File: config.mk
export PLATFORM = asap7
export DESIGN_NAME = alu_arbiter
export DESIGN_NICKNAME = d
export VERILOG_FILES = /design/src/rtl/alu_arb_pkg.sv /design/src/rtl/rr_arb2.sv /design/src/rtl/alu_arbiter.sv
export SDC_FILE = /design/constraint.sdc
export NUM_CORES = 1
export LEC_CHECK = 0
export ABC_CLOCK_PERIOD_IN_PS = 383
export BUFFER_PORTS_ARGS = -buffer_cell BUFx2_ASAP7_75t_R
export CAP_MARGIN = 20
export CELL_PAD_IN_SITES_DETAIL_PLACEMENT = 0
export CELL_PAD_IN_SITES_GLOBAL_PLACEMENT = 2
export CORE_MARGIN = 2
export CORE_UTILIZATION = 29
export CORNER = TC
export CTS_CLUSTER_DIAMETER = 8
export CTS_CLUSTER_SIZE = 40
export DETAILED_ROUTE_END_ITERATION = 8
export GPL_TIMING_DRIVEN = 0
export PLACE_DENSITY_LB_ADDON = 0.1
export SETUP_SLACK_MARGIN = 20.0
export SLEW_MARGIN = 20
export SYNTH_ARGS = -nofsm -noshare
export SYNTH_HDL_FRONTEND = slang
export SYNTH_HIERARCHICAL = 1
export SYNTH_MINIMUM_KEEP_SIZE = 0
export SYNTH_SLANG_ARGS = --single-unit
File: constraint.sdc
# times in ps, capacitances in fF
create_clock -name clk -period 383 [get_ports clk]
set_clock_uncertainty 10 [all_clocks]
set_input_delay 57.45 -clock clk [delete_from_list [all_inputs] [get_ports clk]]
set_output_delay 57.45 -clock clk [all_outputs]
set_load 2 [all_outputs]
File: src/rtl/alu_arb_pkg.sv
// Shared types and constants for the two-client ALU arbiter.
package alu_arb_pkg;

    // Sequencer states: IDLE accepts, EXEC captures the ALU result, RESP returns it.
    typedef enum logic [1:0] {
        IDLE = 2'd0,
        EXEC = 2'd1,
        RESP = 2'd2
    } alu_arb_state_e;

    // ALU control encodings understood by the shared ALU.
    localparam logic [2:0] ALU_AND = 3'b000;
    localparam logic [2:0] ALU_OR  = 3'b001;
    localparam logic [2:0] ALU_ADD = 3'b010;
    localparam logic [2:0] ALU_SUB = 3'b110;
    localparam logic [2:0] ALU_SLT = 3'b111;

endpackage

File: src/rtl/rr_arb2.sv
// Combinational two-way round-robin grant with optional lock ownership.
// When lock_active is set only lock_owner may be granted; otherwise the
// requester that was not served last wins a tie.
module rr_arb2 (
    input  logic valid0,
    input  logic valid1,
    input  logic last,
    input  logic lock_active,
    input  logic lock_owner,
    output logic gnt0,
    output logic gnt1
);

    // One-hot grant selection from valids, last winner and lock state.
    always_comb begin
        gnt0 = 1'b0;
        gnt1 = 1'b0;
        if (lock_active) begin
            if (lock_owner) gnt1 = valid1;
            else            gnt0 = valid0;
        end else if (valid0 && valid1) begin
            if (last) gnt0 = 1'b1;
            else      gnt1 = 1'b1;
        end else begin
            gnt0 = valid0;
            gnt1 = valid1;
        end
    end

endmodule

File: src/rtl/alu_arbiter.sv
// Two-requester arbiter/sequencer in front of a shared single-cycle ALU.
// Optional feature: define ALU_ARB_LOCK_EN to add req0_lock/req1_lock, which
// let a client keep exclusive ownership of the ALU across operations.
//
// Handshakes: a transfer happens on a rising clk edge where valid and ready
// are both high. Requesters hold valid/operands until they see ready; ready is
// only ever high in IDLE for the granted client. Responses hold rsp valid and
// data stable until the client raises rsp ready.
module alu_arbiter
    import alu_arb_pkg::*;
#(
    parameter int WIDTH = 32
) (
    input  logic             clk,
    input  logic             rst_n,
    input  logic             req0_valid,
    output logic             req0_ready,
    input  logic [WIDTH-1:0] req0_srca,
    input  logic [WIDTH-1:0] req0_srcb,
    input  logic [2:0]       req0_ctrl,
    input  logic             req1_valid,
    output logic             req1_ready,
    input  logic [WIDTH-1:0] req1_srca,
    input  logic [WIDTH-1:0] req1_srcb,
    input  logic [2:0]       req1_ctrl,
    output logic             rsp0_valid,
    input  logic             rsp0_ready,
    output logic [WIDTH-1:0] rsp0_data,
    output logic             rsp1_valid,
    input  logic             rsp1_ready,
    output logic [WIDTH-1:0] rsp1_data,
`ifdef ALU_ARB_LOCK_EN
    input  logic             req0_lock,
    input  logic             req1_lock,
`endif
    output logic [WIDTH-1:0] alu_srca,
    output logic [WIDTH-1:0] alu_srcb,
    output logic [2:0]       alu_ctrl,
    input  logic [WIDTH-1:0] alu_out,
    output alu_arb_state_e   dbg_state
);

    alu_arb_state_e   state_q, state_d;
    logic             last_q;
    logic             winner_q;
    logic [WIDTH-1:0] result_q;
    logic             gnt0, gnt1;
    logic             accept;
    logic             rsp_hs;
    logic             lock_active;
    logic             lock_owner;

    rr_arb2 u_rr_arb2 (
        .valid0      (req0_valid),
        .valid1      (req1_valid),
        .last        (last_q),
        .lock_active (lock_active),
        .lock_owner  (lock_owner),
        .gnt0        (gnt0),
        .gnt1        (gnt1)
    );

    assign req0_ready = (state_q == IDLE) && gnt0;
    assign req1_ready = (state_q == IDLE) && gnt1;
    assign accept     = req0_ready || req1_ready;

    assign rsp0_valid = (state_q == RESP) && !winner_q;
    assign rsp1_valid = (state_q == RESP) &&  winner_q;
    assign rsp0_data  = rsp0_valid ? result_q : '0;
    assign rsp1_data  = rsp1_valid ? result_q : '0;
    assign rsp_hs     = (rsp0_valid && rsp0_ready) || (rsp1_valid && rsp1_ready);

    assign dbg_state  = state_q;

    // State register.
    always_ff @(posedge clk or negedge rst_n) begin
        if (!rst_n) state_q <= IDLE;
        else        state_q <= state_d;
    end

    // Next-state logic: one accept, one execute cycle, then hold until taken.
    always_comb begin
        state_d = state_q;
        case (state_q)
            IDLE:    if (accept) state_d = EXEC;
            EXEC:    state_d = RESP;
            RESP:    if (rsp_hs) state_d = IDLE;
            default: state_d = IDLE;
        endcase
    end

    // Operand registers, winner, result capture and round-robin pointer.
    always_ff @(posedge clk or negedge rst_n) begin
        if (!rst_n) begin
            alu_srca <= '0;
            alu_srcb <= '0;
            alu_ctrl <= ALU_AND;
            winner_q <= 1'b0;
            result_q <= '0;
            last_q   <= 1'b1;
        end else begin
            if (accept) begin
                winner_q <= gnt1;
                if (gnt1) begin
                    alu_srca <= req1_srca;
                    alu_srcb <= req1_srcb;
                    alu_ctrl <= req1_ctrl;
                end else begin
                    alu_srca <= req0_srca;
                    alu_srcb <= req0_srcb;
                    alu_ctrl <= req0_ctrl;
                end
            end
            if (state_q == EXEC) result_q <= alu_out;
            // The pointer moves only once the result is delivered.
            if (rsp_hs) last_q <= winner_q;
        end
    end

`ifdef ALU_ARB_LOCK_EN
    logic lock_active_q;
    logic lock_owner_q;

    // Lock follows the lock bit of every accepted op; only the owner can be
    // accepted while locked, so an unlocked op from the owner releases it.
    always_ff @(posedge clk or negedge rst_n) begin
        if (!rst_n) begin
            lock_active_q <= 1'b0;
            lock_owner_q  <= 1'b0;
        end else if (accept) begin
            lock_active_q <= gnt1 ? req1_lock : req0_lock;
            lock_owner_q  <= gnt1;
        end
    end

    assign lock_active = lock_active_q;
    assign lock_owner  = lock_owner_q;
`else
    assign lock_active = 1'b0;
    assign lock_owner  = 1'b0;
`endif

endmodule
File: asap7_excerpts/config.mk
# From asap7/config.mk (excerpt)
# A value set with ?= is a default, which the design's own settings replace.
export DONT_USE_CELLS          = *x1p*_ASAP7* *xp*_ASAP7*
export DONT_USE_CELLS          += SDF* ICG*
export MIN_ROUTING_LAYER       ?= M2
export MIN_CLK_ROUTING_LAYER   ?= M4
export MAX_ROUTING_LAYER       ?= M7
File: asap7_excerpts/tech.lef
# From asap7/lef/asap7_tech_1x_201209.lef (excerpt)
LAYER M2
  TYPE ROUTING ;
  DIRECTION HORIZONTAL ;
  WIDTH 0.018 ;
  PITCH 0.045 0.036 ;
END M2
LAYER M3
  TYPE ROUTING ;
  DIRECTION VERTICAL ;
  PITCH 0.036 ;
  WIDTH 0.018 ;
END M3
LAYER M4
  TYPE ROUTING ;
  DIRECTION HORIZONTAL ;
  PITCH 0.048 ;
  WIDTH 0.024 ;
END M4
LAYER M5
  TYPE ROUTING ;
  DIRECTION VERTICAL ;
  PITCH 0.048 ;
  WIDTH 0.024 ;
END M5
LAYER M6
  TYPE ROUTING ;
  DIRECTION HORIZONTAL ;
  PITCH 0.064 ;
  WIDTH 0.032 ;
END M6
LAYER M7
  TYPE ROUTING ;
  DIRECTION VERTICAL ;
  PITCH 0.064 ;
  WIDTH 0.032 ;
  TYPE ROUTING ;
  DIRECTION VERTICAL ;
END M7
# From asap7/lef/asap7sc7p5t_28_R_1x_220121a.lef (excerpt)
SITE asap7sc7p5t
  CLASS CORE ;
  SIZE 0.054 BY 0.270 ;
END asap7sc7p5t
File: asap7_excerpts/setRC.tcl
# From asap7/setRC.tcl (excerpt)
# Resistance in kohm and capacitance in fF, per um of wire. Final timing uses extracted values instead.
set_layer_rc -layer M2 -resistance 4.62311E-02 -capacitance 1.84542E-01
set_layer_rc -layer M3 -resistance 3.63251E-02 -capacitance 1.53955E-01
set_layer_rc -layer M4 -resistance 2.03083E-02 -capacitance 1.89434E-01
set_layer_rc -layer M5 -resistance 1.93005E-02 -capacitance 1.71593E-01
set_layer_rc -layer M6 -resistance 1.18619E-02 -capacitance 1.76146E-01
set_layer_rc -layer M7 -resistance 1.25311E-02 -capacitance 1.47030E-01
set_wire_rc -signal -resistance 3.23151E-02 -capacitance 1.73323E-01
set_wire_rc -clock -resistance 5.13971E-02 -capacitance 1.44549E-01
File: asap7_excerpts/cells.lib
/* Parts of the Liberty data used for synthesis and timing (excerpt, values as in the source).
   Cells: for some kinds of gate, the type with the most total area after synthesis (run 1). It also
   covers part of the worst setup path after layout (run 1). Delay tables are given for some arcs of
   that path, cut to the rows and columns near its slews and loads. Of an arc's conditions, only
   those that set its delay on the path are kept. Units and nominal conditions, the same in each
   file, are given once. Everything else is left out. */
/* asap7/lib/NLDM/asap7sc7p5t_AO_RVT_TT_nldm_211120.lib.gz */
library (asap7sc7p5t_AO_RVT_TT_nldm_211120) {
  delay_model : table_lookup;
  capacitive_load_unit (1,ff);
  leakage_power_unit : "1pW";
  time_unit : "1ps";
  voltage_unit : "1V";
  input_threshold_pct_fall : 50;
  input_threshold_pct_rise : 50;
  nom_temperature : 25;
  nom_voltage : 0.7;
  output_threshold_pct_fall : 50;
  output_threshold_pct_rise : 50;
  slew_lower_threshold_pct_fall : 10;
  slew_lower_threshold_pct_rise : 10;
  slew_upper_threshold_pct_fall : 90;
  slew_upper_threshold_pct_rise : 90;
  operating_conditions (PVT_0P7V_25C) {
    process : 1;
    temperature : 25;
    voltage : 0.7;
  }
  cell (AOI21x1_ASAP7_75t_R) {
    area : 0.11664;
    leakage_power () {
      value : 126.959;
    }
    pin (Y) {
      direction : output;
      function : "(!A1 * !B) + (!A2 * !B)";
    }
    pin (A1) {
      direction : input;
      capacitance : 1.11252;
      rise_capacitance : 1.09883;
      fall_capacitance : 1.11252;
    }
    pin (A2) {
      direction : input;
      capacitance : 0.963289;
      rise_capacitance : 0.963289;
      fall_capacitance : 0.962465;
    }
    pin (B) {
      direction : input;
      capacitance : 1.13437;
      rise_capacitance : 1.13437;
      fall_capacitance : 1.1324;
    }
  }
}
/* asap7/lib/NLDM/asap7sc7p5t_INVBUF_RVT_TT_nldm_220122.lib.gz */
library (asap7sc7p5t_INVBUF_RVT_TT_nldm_211120) {
  lu_table_template (delay_template_7x7_x1) {
    variable_1 : input_net_transition;
    variable_2 : total_output_net_capacitance;
  }
  cell (BUFx12f_ASAP7_75t_R) {
    area : 0.26244;
    pin (Y) {
      direction : output;
      function : "A";
      timing () {
        related_pin : "A";
        timing_sense : positive_unate;
        timing_type : combinational;
        cell_fall (delay_template_7x7_x1) {
          index_1 ("10, 20");
          index_2 ("5.76, 11.52, 23.04");
          values ( \
            "18.1214, 20.4883, 24.4453", \
            "21.6225, 23.9807, 27.9103" \
          );
        }
      }
    }
    pin (A) {
      direction : input;
      capacitance : 2.34288;
      rise_capacitance : 2.34288;
      fall_capacitance : 2.34141;
    }
  }
  cell (BUFx3_ASAP7_75t_R) {
    area : 0.08748;
    pin (Y) {
      direction : output;
      function : "A";
      timing () {
        related_pin : "A";
        timing_sense : positive_unate;
        timing_type : combinational;
        cell_fall (delay_template_7x7_x1) {
          index_1 ("5, 10, 20");
          index_2 ("1.44, 2.88");
          values ( \
            "16.6395, 18.8667", \
            "18.3329, 20.5664", \
            "22.0225, 24.2364" \
          );
        }
      }
    }
    pin (A) {
      direction : input;
      capacitance : 0.62959;
      rise_capacitance : 0.62959;
      fall_capacitance : 0.629566;
    }
  }
  cell (INVx1_ASAP7_75t_R) {
    area : 0.04374;
    pin (Y) {
      direction : output;
      function : "!A";
      timing () {
        related_pin : "A";
        timing_sense : negative_unate;
        timing_type : combinational;
        cell_rise (delay_template_7x7_x1) {
          index_1 ("20, 40");
          index_2 ("0.72, 1.44, 2.88");
          values ( \
            "11.5932, 15.2686, 21.1646", \
            "15.6899, 20.6986, 28.2361" \
          );
        }
      }
    }
    pin (A) {
      direction : input;
      capacitance : 0.619928;
      rise_capacitance : 0.619928;
      fall_capacitance : 0.619647;
    }
  }
}
/* asap7/lib/NLDM/asap7sc7p5t_OA_RVT_TT_nldm_211120.lib.gz */
library (asap7sc7p5t_OA_RVT_TT_nldm_211120) {
  lu_table_template (delay_template_7x7_x1) {
    variable_1 : input_net_transition;
    variable_2 : total_output_net_capacitance;
  }
  cell (OA211x2_ASAP7_75t_R) {
    area : 0.11664;
    leakage_power () {
      value : 158.446;
    }
    pin (Y) {
      direction : output;
      function : "(A1 * B * C) + (A2 * B * C)";
      timing () {
        related_pin : "B";
        timing_sense : positive_unate;
        timing_type : combinational;
        when : "(A1 * A2 * C)";
        cell_fall (delay_template_7x7_x1) {
          index_1 ("10, 20, 40");
          index_2 ("1.44, 2.88");
          values ( \
            "36.8354, 40.8781", \
            "40.1358, 44.159", \
            "47.7278, 51.6978" \
          );
        }
      }
    }
    pin (A1) {
      direction : input;
      capacitance : 0.488092;
      rise_capacitance : 0.483123;
      fall_capacitance : 0.488092;
    }
    pin (A2) {
      direction : input;
      capacitance : 0.516908;
      rise_capacitance : 0.516651;
      fall_capacitance : 0.516908;
    }
    pin (B) {
      direction : input;
      capacitance : 0.393812;
      rise_capacitance : 0.393812;
      fall_capacitance : 0.387549;
    }
    pin (C) {
      direction : input;
      capacitance : 0.404454;
      rise_capacitance : 0.404454;
      fall_capacitance : 0.395856;
    }
  }
}
/* asap7/lib/NLDM/asap7sc7p5t_SEQ_RVT_TT_nldm_220123.lib */
library (asap7sc7p5t_SEQ_RVT_TT_nldm_220123) {
  lu_table_template (delay_template_7x7) {
    variable_1 : input_net_transition;
    variable_2 : total_output_net_capacitance;
  }
  cell (DFFASRHQNx1_ASAP7_75t_R) {
    area : 0.37908;
    leakage_power () {
      value : 288.555;
    }
    pin (QN) {
      direction : output;
      function : "IQN";
      timing () {
        related_pin : "CLK";
        timing_sense : non_unate;
        timing_type : rising_edge;
        cell_fall (delay_template_7x7) {
          index_1 ("20, 40");
          index_2 ("1.44, 2.88");
          values ( \
            "63.2169, 72.3062", \
            "68.8819, 77.9739" \
          );
        }
      }
    }
    pin (CLK) {
      direction : input;
      capacitance : 0.462899;
      rise_capacitance : 0.462899;
      fall_capacitance : 0.461096;
    }
    pin (D) {
      direction : input;
      capacitance : 0.561679;
      rise_capacitance : 0.561679;
      fall_capacitance : 0.558755;
    }
    pin (RESETN) {
      direction : input;
      capacitance : 0.73979;
      rise_capacitance : 0.73979;
      fall_capacitance : 0.737324;
    }
    pin (SETN) {
      direction : input;
      capacitance : 1.07945;
      rise_capacitance : 1.07724;
      fall_capacitance : 1.07945;
    }
    ff (IQN,IQNN) {
      clear : "!SETN";
      clocked_on : "CLK";
      next_state : "!D";
      preset : "!RESETN";
    }
  }
}
/* asap7/lib/NLDM/asap7sc7p5t_SIMPLE_RVT_TT_nldm_211120.lib.gz */
library (asap7sc7p5t_SIMPLE_RVT_TT_nldm_211120) {
  lu_table_template (delay_template_7x7_x1) {
    variable_1 : input_net_transition;
    variable_2 : total_output_net_capacitance;
  }
  cell (AND3x1_ASAP7_75t_R) {
    area : 0.08748;
    pin (Y) {
      direction : output;
      function : "(A * B * C)";
      timing () {
        related_pin : "C";
        timing_sense : positive_unate;
        timing_type : combinational;
        cell_fall (delay_template_7x7_x1) {
          index_1 ("5, 10");
          index_2 ("1.44, 2.88");
          values ( \
            "17.9227, 22.8361", \
            "19.7513, 24.6789" \
          );
        }
      }
    }
    pin (A) {
      direction : input;
      capacitance : 0.589755;
      rise_capacitance : 0.589102;
      fall_capacitance : 0.589755;
    }
    pin (B) {
      direction : input;
      capacitance : 0.553015;
      rise_capacitance : 0.553015;
      fall_capacitance : 0.541101;
    }
    pin (C) {
      direction : input;
      capacitance : 0.55229;
      rise_capacitance : 0.55229;
      fall_capacitance : 0.539277;
    }
  }
  cell (OR3x1_ASAP7_75t_R) {
    area : 0.08748;
    pin (Y) {
      direction : output;
      function : "(A) + (B) + (C)";
      timing () {
        related_pin : "A";
        timing_sense : positive_unate;
        timing_type : combinational;
        cell_fall (delay_template_7x7_x1) {
          index_1 ("10, 20, 40");
          index_2 ("0.72, 1.44");
          values ( \
            "26.7856, 30.3813", \
            "29.6559, 33.2429", \
            "35.1281, 38.7962" \
          );
        }
      }
    }
    pin (A) {
      direction : input;
      capacitance : 0.591509;
      rise_capacitance : 0.591509;
      fall_capacitance : 0.589412;
    }
    pin (B) {
      direction : input;
      capacitance : 0.553062;
      rise_capacitance : 0.541743;
      fall_capacitance : 0.553062;
    }
    pin (C) {
      direction : input;
      capacitance : 0.553348;
      rise_capacitance : 0.540973;
      fall_capacitance : 0.553348;
    }
  }
}
-- Cells and area after synthesis (run 1), for the excerpt's cell types
- instances and area (library cell ; count ; area (um2)):
    DFFASRHQNx1 ; 103 ; 39.045
    OA211x2 ; 68 ; 7.932
    AOI21x1 ; 67 ; 7.815
    INVx1 ; 173 ; 7.567
    AND3x1 ; 37 ; 3.237
    BUFx12f ; 3 ; 0.787
    BUFx3 ; 5 ; 0.437
    OR3x1 ; 3 ; 0.262
    types not in the excerpt (15) ; 217 ; 18.648
    all cells ; 676 ; 85.730

-- Worst setup path after layout (run 1), arc by arc
With extracted wires. A load is pins plus wire; the timer also models wire resistance, so a delay can differ from the table's value at that load.
- path type: flip-flop to output port
- clock arrival at the launching flip-flop: 67.7 ps
- arc by arc (library cell ; arc ; edges ; input wire delay (ps) ; slew at the input (ps) ; fanout ; load (fF) ; arc delay (ps)):
    DFFASRHQNx1 ; CLK to QN ; rise to fall ; 0.0 ; 30.8 ; 2 ; 1.70 ; 67.8
    INVx1 ; A to Y ; fall to rise ; 0.3 ; 30.1 ; 1 ; 0.74 ; 13.8
    INVx1 ; A to Y ; rise to fall ; 0.0 ; 14.9 ; 2 ; 1.43 ; 11.7
    OR3x1 ; A to Y ; fall to fall ; 0.1 ; 13.4 ; 1 ; 0.61 ; 27.2
    OA211x2 ; B to Y ; fall to fall ; 0.1 ; 11.0 ; 1 ; 1.28 ; 36.1
    BUFx6f ; A to Y ; fall to fall ; 0.1 ; 14.7 ; 4 ; 5.54 ; 21.1
    BUFx12f ; A to Y ; fall to fall ; 0.9 ; 11.8 ; 2 ; 1.70 ; 17.1
    AND3x1 ; C to Y ; fall to fall ; 0.2 ; 6.0 ; 2 ; 1.47 ; 18.3
    BUFx3 ; A to Y ; fall to fall ; 0.1 ; 14.3 ; 1 ; 2.84 ; 21.8
- arrival: 305.1 ps
- data required time: 315.6 ps
- setup slack: 10.4 ps

==> reports/qor.tcl, run 1 <==
set qor(grt.overflow.total) 0
set qor(maxSlewHeadroom_pct) 65.9
set qor(p_int_w) 0.00114
set qor(drt-pass1-iter-count) 4
set qor(drive_above_1_share_pct) 46.9
set qor(r2r_end) {alu_srcb[27]$_DFFE_PN0P_}
set qor(io_pins) 309
set qor(die_w_um) 21.2
set qor(clock-root-buffer) {BUFx4}
set qor(power_frac_clock_pct) 9.4
set qor(drt-total-wl_mm) 2.91
set qor(worst_skew_pair.late_latency_ps) 68
set qor(h-tree-depth) 3
set qor(gpl.final_weighted_congestion) 0.533
set qor(yosys.cell_types.count) 23
set qor(global_route.usage.total_pct) 7.55
set qor(area.growth.synth_to_final_pct) 48.4
set qor(grt_pass1_wl_mm) 4.20
set qor(worstSetupStartpointType) {flip-flop}
set qor(swShare_pct) 40.0
set qor(ir_drop_v) 0.00352
set qor(maxClockFrequency_mhz) 2680
set qor(floorplan.initialDensity_pct) 29.4
set qor(detailroute.wirelength.m3_mm) 1.19
set qor(ys_warn_count) 33
set qor(crit_path_start) {last_q$_DFFE_PN1P_}
set qor(pwr_density_cell_nw_per_um2) 14900
set qor(grt_start_max_net_pins) 40
set qor(worst_path_max_fanout) 4
set qor(drc) 0
set qor(leading_cell_types_in_the_layout_fill_and_taps_excluded) {BUFx2, INVx1, DFFASRHQNx1, TIEHIx1, NAND2x1}
set qor(min_period_ps) 373
set qor(setup.worst_path.class) {flip-flop to output pin}
set qor(power.sequential.fraction_pct) 36.5
set qor(syn_area_per_cell_um2) 0.127
set qor(post-route-worst-setup-slack_ps) 10.4
set qor(floorplan.rows) 63
set qor(regToRegSetupSlack_ps) 27
set qor(place_worst_setup_slack_ps) 9.63
set qor(crit_required_ps) 316
set qor(worst-endpoint-arrival_ps) 305
set qor(clock_tree.buffer_depth) 2
set qor(crit_end) {req1_ready}
set qor(wl_m4_um) 365
set qor(cts_tree) {built}
set qor(rsz0062_at_grt) {true}
set qor(end_kind) {output pin}
set qor(leakage_power_total_nw) 106
set qor(r2r_cells) 13
set qor(synth.yosys.seq_area_share_pct) 45.5
set qor(finalHoldViolations) 0
set qor(final_net_count) 1298
set qor(layout_worst_path_cycle_share_pct) 97.3
set qor(starting_drc_count_in_detailed_routing) 102
set qor(tritoncts.num_buffers) 9
set qor(nFillCells) 1663
set qor(ant_nets) 0
set qor(wl_per_cell_um) 2.31
set qor(vertical_die_dimension_um) 21.2
set qor(timing.max_cap.violations) 0
set qor(via_count) 7372
set qor(final.hold.worst_slack_ps) 6.03
set qor(detailed_place_hpwl_mm) 2.36
set qor(place.port_buffers) 308
set qor(power.share.combinational_pct) 54.1
set qor(worst_pin_slew_ps) 109
set qor(outcome) {finished clean}
set qor(finalMaxSlewViolations) 0
set qor(clock_sink_count) 103
set qor(p_sw_w) 0.000759
set qor(min_delay_worst_type) {input pin to flip-flop}
set qor(antenna_cells) 0
set qor(m2Wirelength_mm) 1.05
set qor(crit-reg2reg-launch) {last_q$_DFFE_PN1P_}
set qor(via_count_of_the_first_global_routing_pass) 6911
set qor(die_area_um2) 449
set qor(core_area_um2) 291
set qor(mostFrequentLayoutCell) {BUFx2}
set qor(path_clk_slew_ps) 31
set qor(post_synth_inst_count) 676
set qor(syn_area_um2) 85.7
set qor(setup_viol) 0
set qor(drt-vias-per-instance) 5.87
set qor(synth-seq-cells) 103
==> cell type report <==
class / count / area (µm²) / share of cell area [%]
repair buffers: 333 / 28.0 / 22.0
multi-input cells: 347 / 36.2 / 28.4
plain buffers: 47 / 5.96 / 4.69
tie cells: 108 / 4.72 / 3.71
inverters: 177 / 7.93 / 6.24
well taps: 126 / 3.67 / 2.89
clock buffers: 15 / 1.66 / 1.31
flip-flops and latches: 103 / 39.0 / 30.7
==> cell usage after synthesis (all sizes together) <==
| library cell | number | area (µm²) |
|---|---|---|
| AND2 | 33 | 2.89 |
| DFFASRHQN | 103 | 39.0 |
| AO21 | 34 | 2.97 |
| NAND2 | 69 | 6.04 |
| TIEHI | 1 | 0.0437 |
| TIELO | 1 | 0.0437 |
| OR3 | 3 | 0.262 |
| AOI211 | 1 | 0.175 |
| AOI21 | 67 | 7.81 |
| OAI22 | 1 | 0.146 |
| OAI21 | 1 | 0.117 |
| OA211 | 68 | 7.93 |
| INV | 177 | 7.87 |
| NOR2 | 33 | 2.89 |
| AND3 | 37 | 3.24 |
| BUF | 47 | 4.26 |
==> sequential cells by signal, summed over array words and instances (netlist names) <==
name / count
alu_ctrl: 3
alu_srca: 32
alu_srcb: 32
dbg_state: 2
last_q: 1
result_q: 32
winner_q: 1
==> cell families after synthesis <==
logic type,count (synthesis),share of synthesized area [%]
buffers and inverters,224,14.1
AND/OR/NAND/NOR,175,17.9
AO/OA/AOI/OAI,172,22.3
flip-flops,103,45.5
other,2,0.102
==> worst min-delay path by stage <==
stage / from / to / cells past startpoint / slack, ps
6_report: alu_out[12] / result_q[12]$_DFFE_PN0P_ / 3 / 6
2_1_floorplan: rst_n / last_q$_DFFE_PN1P_ / 0 / 21
3_5_place_dp: last_q$_DFFE_PN1P_ / last_q$_DFFE_PN1P_ / 1 / 48
3_3_place_gp: alu_srcb[28]$_DFFE_PN0P_ / alu_srcb[28]$_DFFE_PN0P_ / 1 / 47
4_1_cts: alu_out[15] / result_q[15]$_DFFE_PN0P_ / 3 / 4
5_1_grt: alu_out[13] / result_q[13]$_DFFE_PN0P_ / 3 / 2
==> worst max-delay path, stage by stage (launching register included) <==
cell and delay, ps:
DFFASRHQNx1 68, INVx1 14, INVx1 12, OR3x1 27, OA211x2 36, BUFx6f 21, BUFx12f 17, AND3x1 18
BUFx3 22
==> stage by stage <==
| stage | utilization [%] | total power [W] | cell area (µm²) | cells | TNS [ps] |
|---|---|---|---|---|---|
| 2_1_floorplan | - | 0.00129 | 90.4 | 782 | 0 |
| 3_3_place_gp | 40.0 | 0.00160 | 116 | 1216 | 0 |
| 3_5_place_dp | 40.3 | 0.00160 | 117 | 1218 | 0 |
| 4_1_cts | 41.4 | 0.00181 | 121 | 1242 | 0 |
| 5_1_grt | 43.7 | 0.00199 | 127 | 1256 | -3.15 |
| 6_report | 43.7 | 0.00190 | 127 | 1256 | 0 |
==> metal layers <==
layer  GRT usage [%]  part of all wire (%)  vias to the layer above
M7                 0                     0                        -
M5              5.05                    10                        4
M4              5.00                    13                      186
M1                 -                     -                     2878
M2              15.1                    36                     3860
M3              12.6                    41                      444
M6                 0                     0                        0
==> what timing repair did <==
action / 4_1_cts / 5_1_grt
endpoints found under the setup margin: 119 / 119
cloned: 0 / 4
pin swaps: 1 / 5
hold buffers: 2 / 0
hold endpoints to repair: 38 / 0
setup buffers: 7 / 10
gates resized for setup: 24 / 121
==> power groups by stage <==
stage | sequential, W | clock [W] | combinational [W]
finish | 0.000692 | 0.000179 | 0.00103
global route | 0.000704 | 0.000192 | 0.00109
floorplan | 0.000675 | 0 | 0.000619
CTS | 0.000678 | 0.000183 | 0.000946
global placement | 0.000688 | 0 | 0.000911
detailed placement | 0.000687 | 0 | 0.000917
Note: power is estimated with default switching activity, not from simulation.
==> inputs of run 2 (changes only) <==
Settings changed: ABC_CLOCK_PERIOD_IN_PS 383 to 370, SETUP_SLACK_MARGIN 20.0 to unset.
Clock period 383 ps to 370 ps, I/O delays scaled along.
==> reports/qor.tcl, run 2 (same netlist as run 1, synthesis figures left out) <==
set qor(drc) 0 ;# unchanged
set qor(min_period_ps) 363
set qor(wl_per_cell_um) 2.30 ;# -0.43%
set qor(leading_cell_types_in_the_layout_fill_and_taps_excluded) {BUFx2, INVx1, DFFASRHQNx1, TIEHIx1, NAND2x1}
set qor(via_count_of_the_first_global_routing_pass) 6901 ;# -0.14%
set qor(worst_path_max_fanout) 4 ;# unchanged
set qor(worst_skew_pair.late_latency_ps) 67 ;# about the same
set qor(timing.max_cap.violations) 0 ;# unchanged
set qor(place_worst_setup_slack_ps) -3.37 ;# -13.0 ps
set qor(floorplan.initialDensity_pct) 29.4 ;# unchanged
set qor(regToRegSetupSlack_ps) 17 ;# -11 ps
set qor(cts_tree) {built}
set qor(antenna_cells) 0 ;# unchanged
set qor(place.port_buffers) 308 ;# unchanged
set qor(finalMaxSlewViolations) 0 ;# unchanged
set qor(drive_above_1_share_pct) 43.7 ;# -3.2 points
set qor(cpLargestDelayFamily) {buffers and inverters}
set qor(grt.overflow.total) 0 ;# unchanged
set qor(vertical_die_dimension_um) 21.2 ;# unchanged
set qor(pwr_density_cell_nw_per_um2) 15200 ;# +2.2%
set qor(maxSlewHeadroom_pct) 65.8 ;# -0.15 points
set qor(worst_pin_slew_ps) 109 ;# +0.470 ps
set qor(gpl.final_weighted_congestion) 0.533 ;# unchanged
set qor(stdcell_count) 1244 ;# -0.96%
set qor(setup.worst_path.class) {flip-flop to output pin}
set qor(tritoncts.num_buffers) 9 ;# unchanged
set qor(drt-vias-per-instance) 5.82 ;# -0.87%
set qor(io_pins) 309 ;# unchanged
set qor(drt-total-wl_mm) 2.87 ;# -1.4%
set qor(r2r_cells) 12 ;# -1
set qor(global_route.usage.total_pct) 7.54 ;# -0.014 points
set qor(post-place-cells) 1218 ;# unchanged
set qor(setup_viol) 0 ;# unchanged
set qor(die_w_um) 21.2 ;# unchanged
set qor(worstPathCellList) {INVx1 > INVx1 > OR3x1 > OA211x2 > BUFx12f > AND3x1 > BUFx3}
set qor(worstSetupStartpointType) {flip-flop}
set qor(core_area_um2) 291 ;# unchanged
set qor(worst-endpoint-arrival_ps) 297 ;# -8 ps
set qor(ir_drop_v) 0.00343 ;# -2.8%
set qor(via_count) 7238 ;# -1.8%
set qor(area.growth.synth_to_final_pct) 41.0
set qor(maxClockFrequency_mhz) 2760
set qor(wl_m4_um) 354 ;# -3.0%
set qor(h-tree-depth) 3 ;# unchanged
set qor(grt_pass1_wl_mm) 4.20 ;# -0.17%
set qor(cpMaxStageDelayCell) {DFFASRHQNx1}
set qor(path_clk_slew_ps) 29 ;# -2 ps
set qor(drt-pass1-iter-count) 4 ;# unchanged
set qor(timing.setup.tns_ps) 0 ;# unchanged
set qor(crit_required_ps) 305 ;# -11 ps
set qor(min_delay_worst_type) {input pin to flip-flop}
set qor(finalCoreUtilization_pct) 41.5 ;# -2.2 points
set qor(grt_start_max_net_pins) 40 ;# unchanged
set qor(layout_worst_path_cycle_share_pct) 98.0
set qor(clock-root-buffer) {BUFx4}
set qor(detailroute.wirelength.m3_mm) 1.15 ;# -3.4%
set qor(clock_sink_count) 103 ;# unchanged
set qor(crit-reg2reg-launch) {last_q$_DFFE_PN1P_}
set qor(outcome) {finished clean}
set qor(cp.buffers_inverters) 4 ;# -1
set qor(post-route-worst-setup-slack_ps) 7.30 ;# -3.13 ps
set qor(m2Wirelength_mm) 1.05 ;# about the same
set qor(ant_nets) 0 ;# unchanged
set qor(final.hold.worst_slack_ps) 5.98 ;# -0.0442 ps
set qor(max_stage_delay_ps) 67 ;# about the same
set qor(finalHoldViolations) 0 ;# unchanged
set qor(holdPathEnd) {result_q[15]$_DFFE_PN0P_}
set qor(min_delay_path_depth) 3 ;# unchanged
set qor(crit_path_frequent_cell) {INVx1}
set qor(leakage_power_total_nw) 91.3 ;# -14%
set qor(floorplan.rows) 63 ;# unchanged
set qor(r2r_end) {alu_srcb[30]$_DFFE_PN0P_}
set qor(registers_with_the_most_flip_flops) {alu_srca (32), alu_srcb (32), result_q (32)}
set qor(min-delay-start) {alu_out[15]}
set qor(die_area_um2) 449 ;# unchanged
set qor(starting_drc_count_in_detailed_routing) 116 ;# +14%
set qor(final_net_count) 1286 ;# -0.92%
set qor(rsz0062_at_grt) {true}
set qor(mostFrequentLayoutCell) {BUFx2}
set qor(detailed_place_hpwl_mm) 2.36 ;# unchanged
set qor(clock_tree.buffer_depth) 2 ;# unchanged
set qor(end_kind) {output pin}
==> run 2: per-stage QoR <==
step | power [W] | cell area (µm²)
after floorplan | 0.00134 | 90.4
after global placement | 0.00166 | 116
after detailed placement | 0.00166 | 117
after CTS | 0.00186 | 120
after global routing | 0.00193 | 121
final | 0.00184 | 121
==> run 2: cell type report <==
cell class	instances	area, µm²
Fill cell	1678	170
Sequential cell	103	39.0
Multi-Input combinational cell	347	34.5
Timing Repair Buffer	322	24.2
Inverter	177	7.90
Buffer	46	5.10
Tie cell	108	4.72
Tap cell	126	3.67
Clock buffer	15	1.66
==> run 2: worst reg2reg max path: cells and delay by family (launching register included) <==
family / cells / stage delay [ps]
flip-flops: 1 / 67
buffers and inverters: 6 / 101
AO/OA/AOI/OAI: 3 / 97
AND/OR/NAND/NOR: 3 / 61
==> run 2: repair_timing <==
action                     CTS  global route
pin swaps                    0             1
setup buffers                6             2
hold buffers                 2             2
hold endpoints to repair    39             2
setup endpoints to repair  110           105
resized for setup           17            14
==> run 2: how the worst max path moves through the flow <==
stage                                           to  cells after the start          startpoint
after global placement    alu_srca[27]$_DFFE_PN0P_                     13  last_q$_DFFE_PN1P_
after CTS                               req1_ready                      8  last_q$_DFFE_PN1P_
after global routing                    req1_ready                      7  last_q$_DFFE_PN1P_
final                                   req1_ready                      7  last_q$_DFFE_PN1P_
after floorplan           alu_srca[27]$_DFFE_PN0P_                     13  last_q$_DFFE_PN1P_
after detailed placement  alu_srca[29]$_DFFE_PN0P_                     13  last_q$_DFFE_PN1P_
==> run 2: per-layer routing <==
| metal | share of wire [%] | global-route usage, % | up-vias |
|---|---|---|---|
| M7 | 0 | 0 | - |
| M6 | 0 | 0 | 0 |
| M5 | 11 | 5.05 | 4 |
| M4 | 12 | 5.02 | 193 |
| M3 | 40 | 12.6 | 438 |
| M2 | 37 | 15.0 | 3749 |
| M1 | - | - | 2854 |
==> run 2: power by group <==
| group | switching (W) | internal [W] | leakage [nW] |
|---|---|---|---|
| clock network | 0.000105 | 0.0000790 | 2.00 |
| registers | 0.000124 | 0.000575 | 18.6 |
| logic | 0.000510 | 0.000450 | 70.6 |
| total | 0.000738 | 0.00110 | 91.3 |
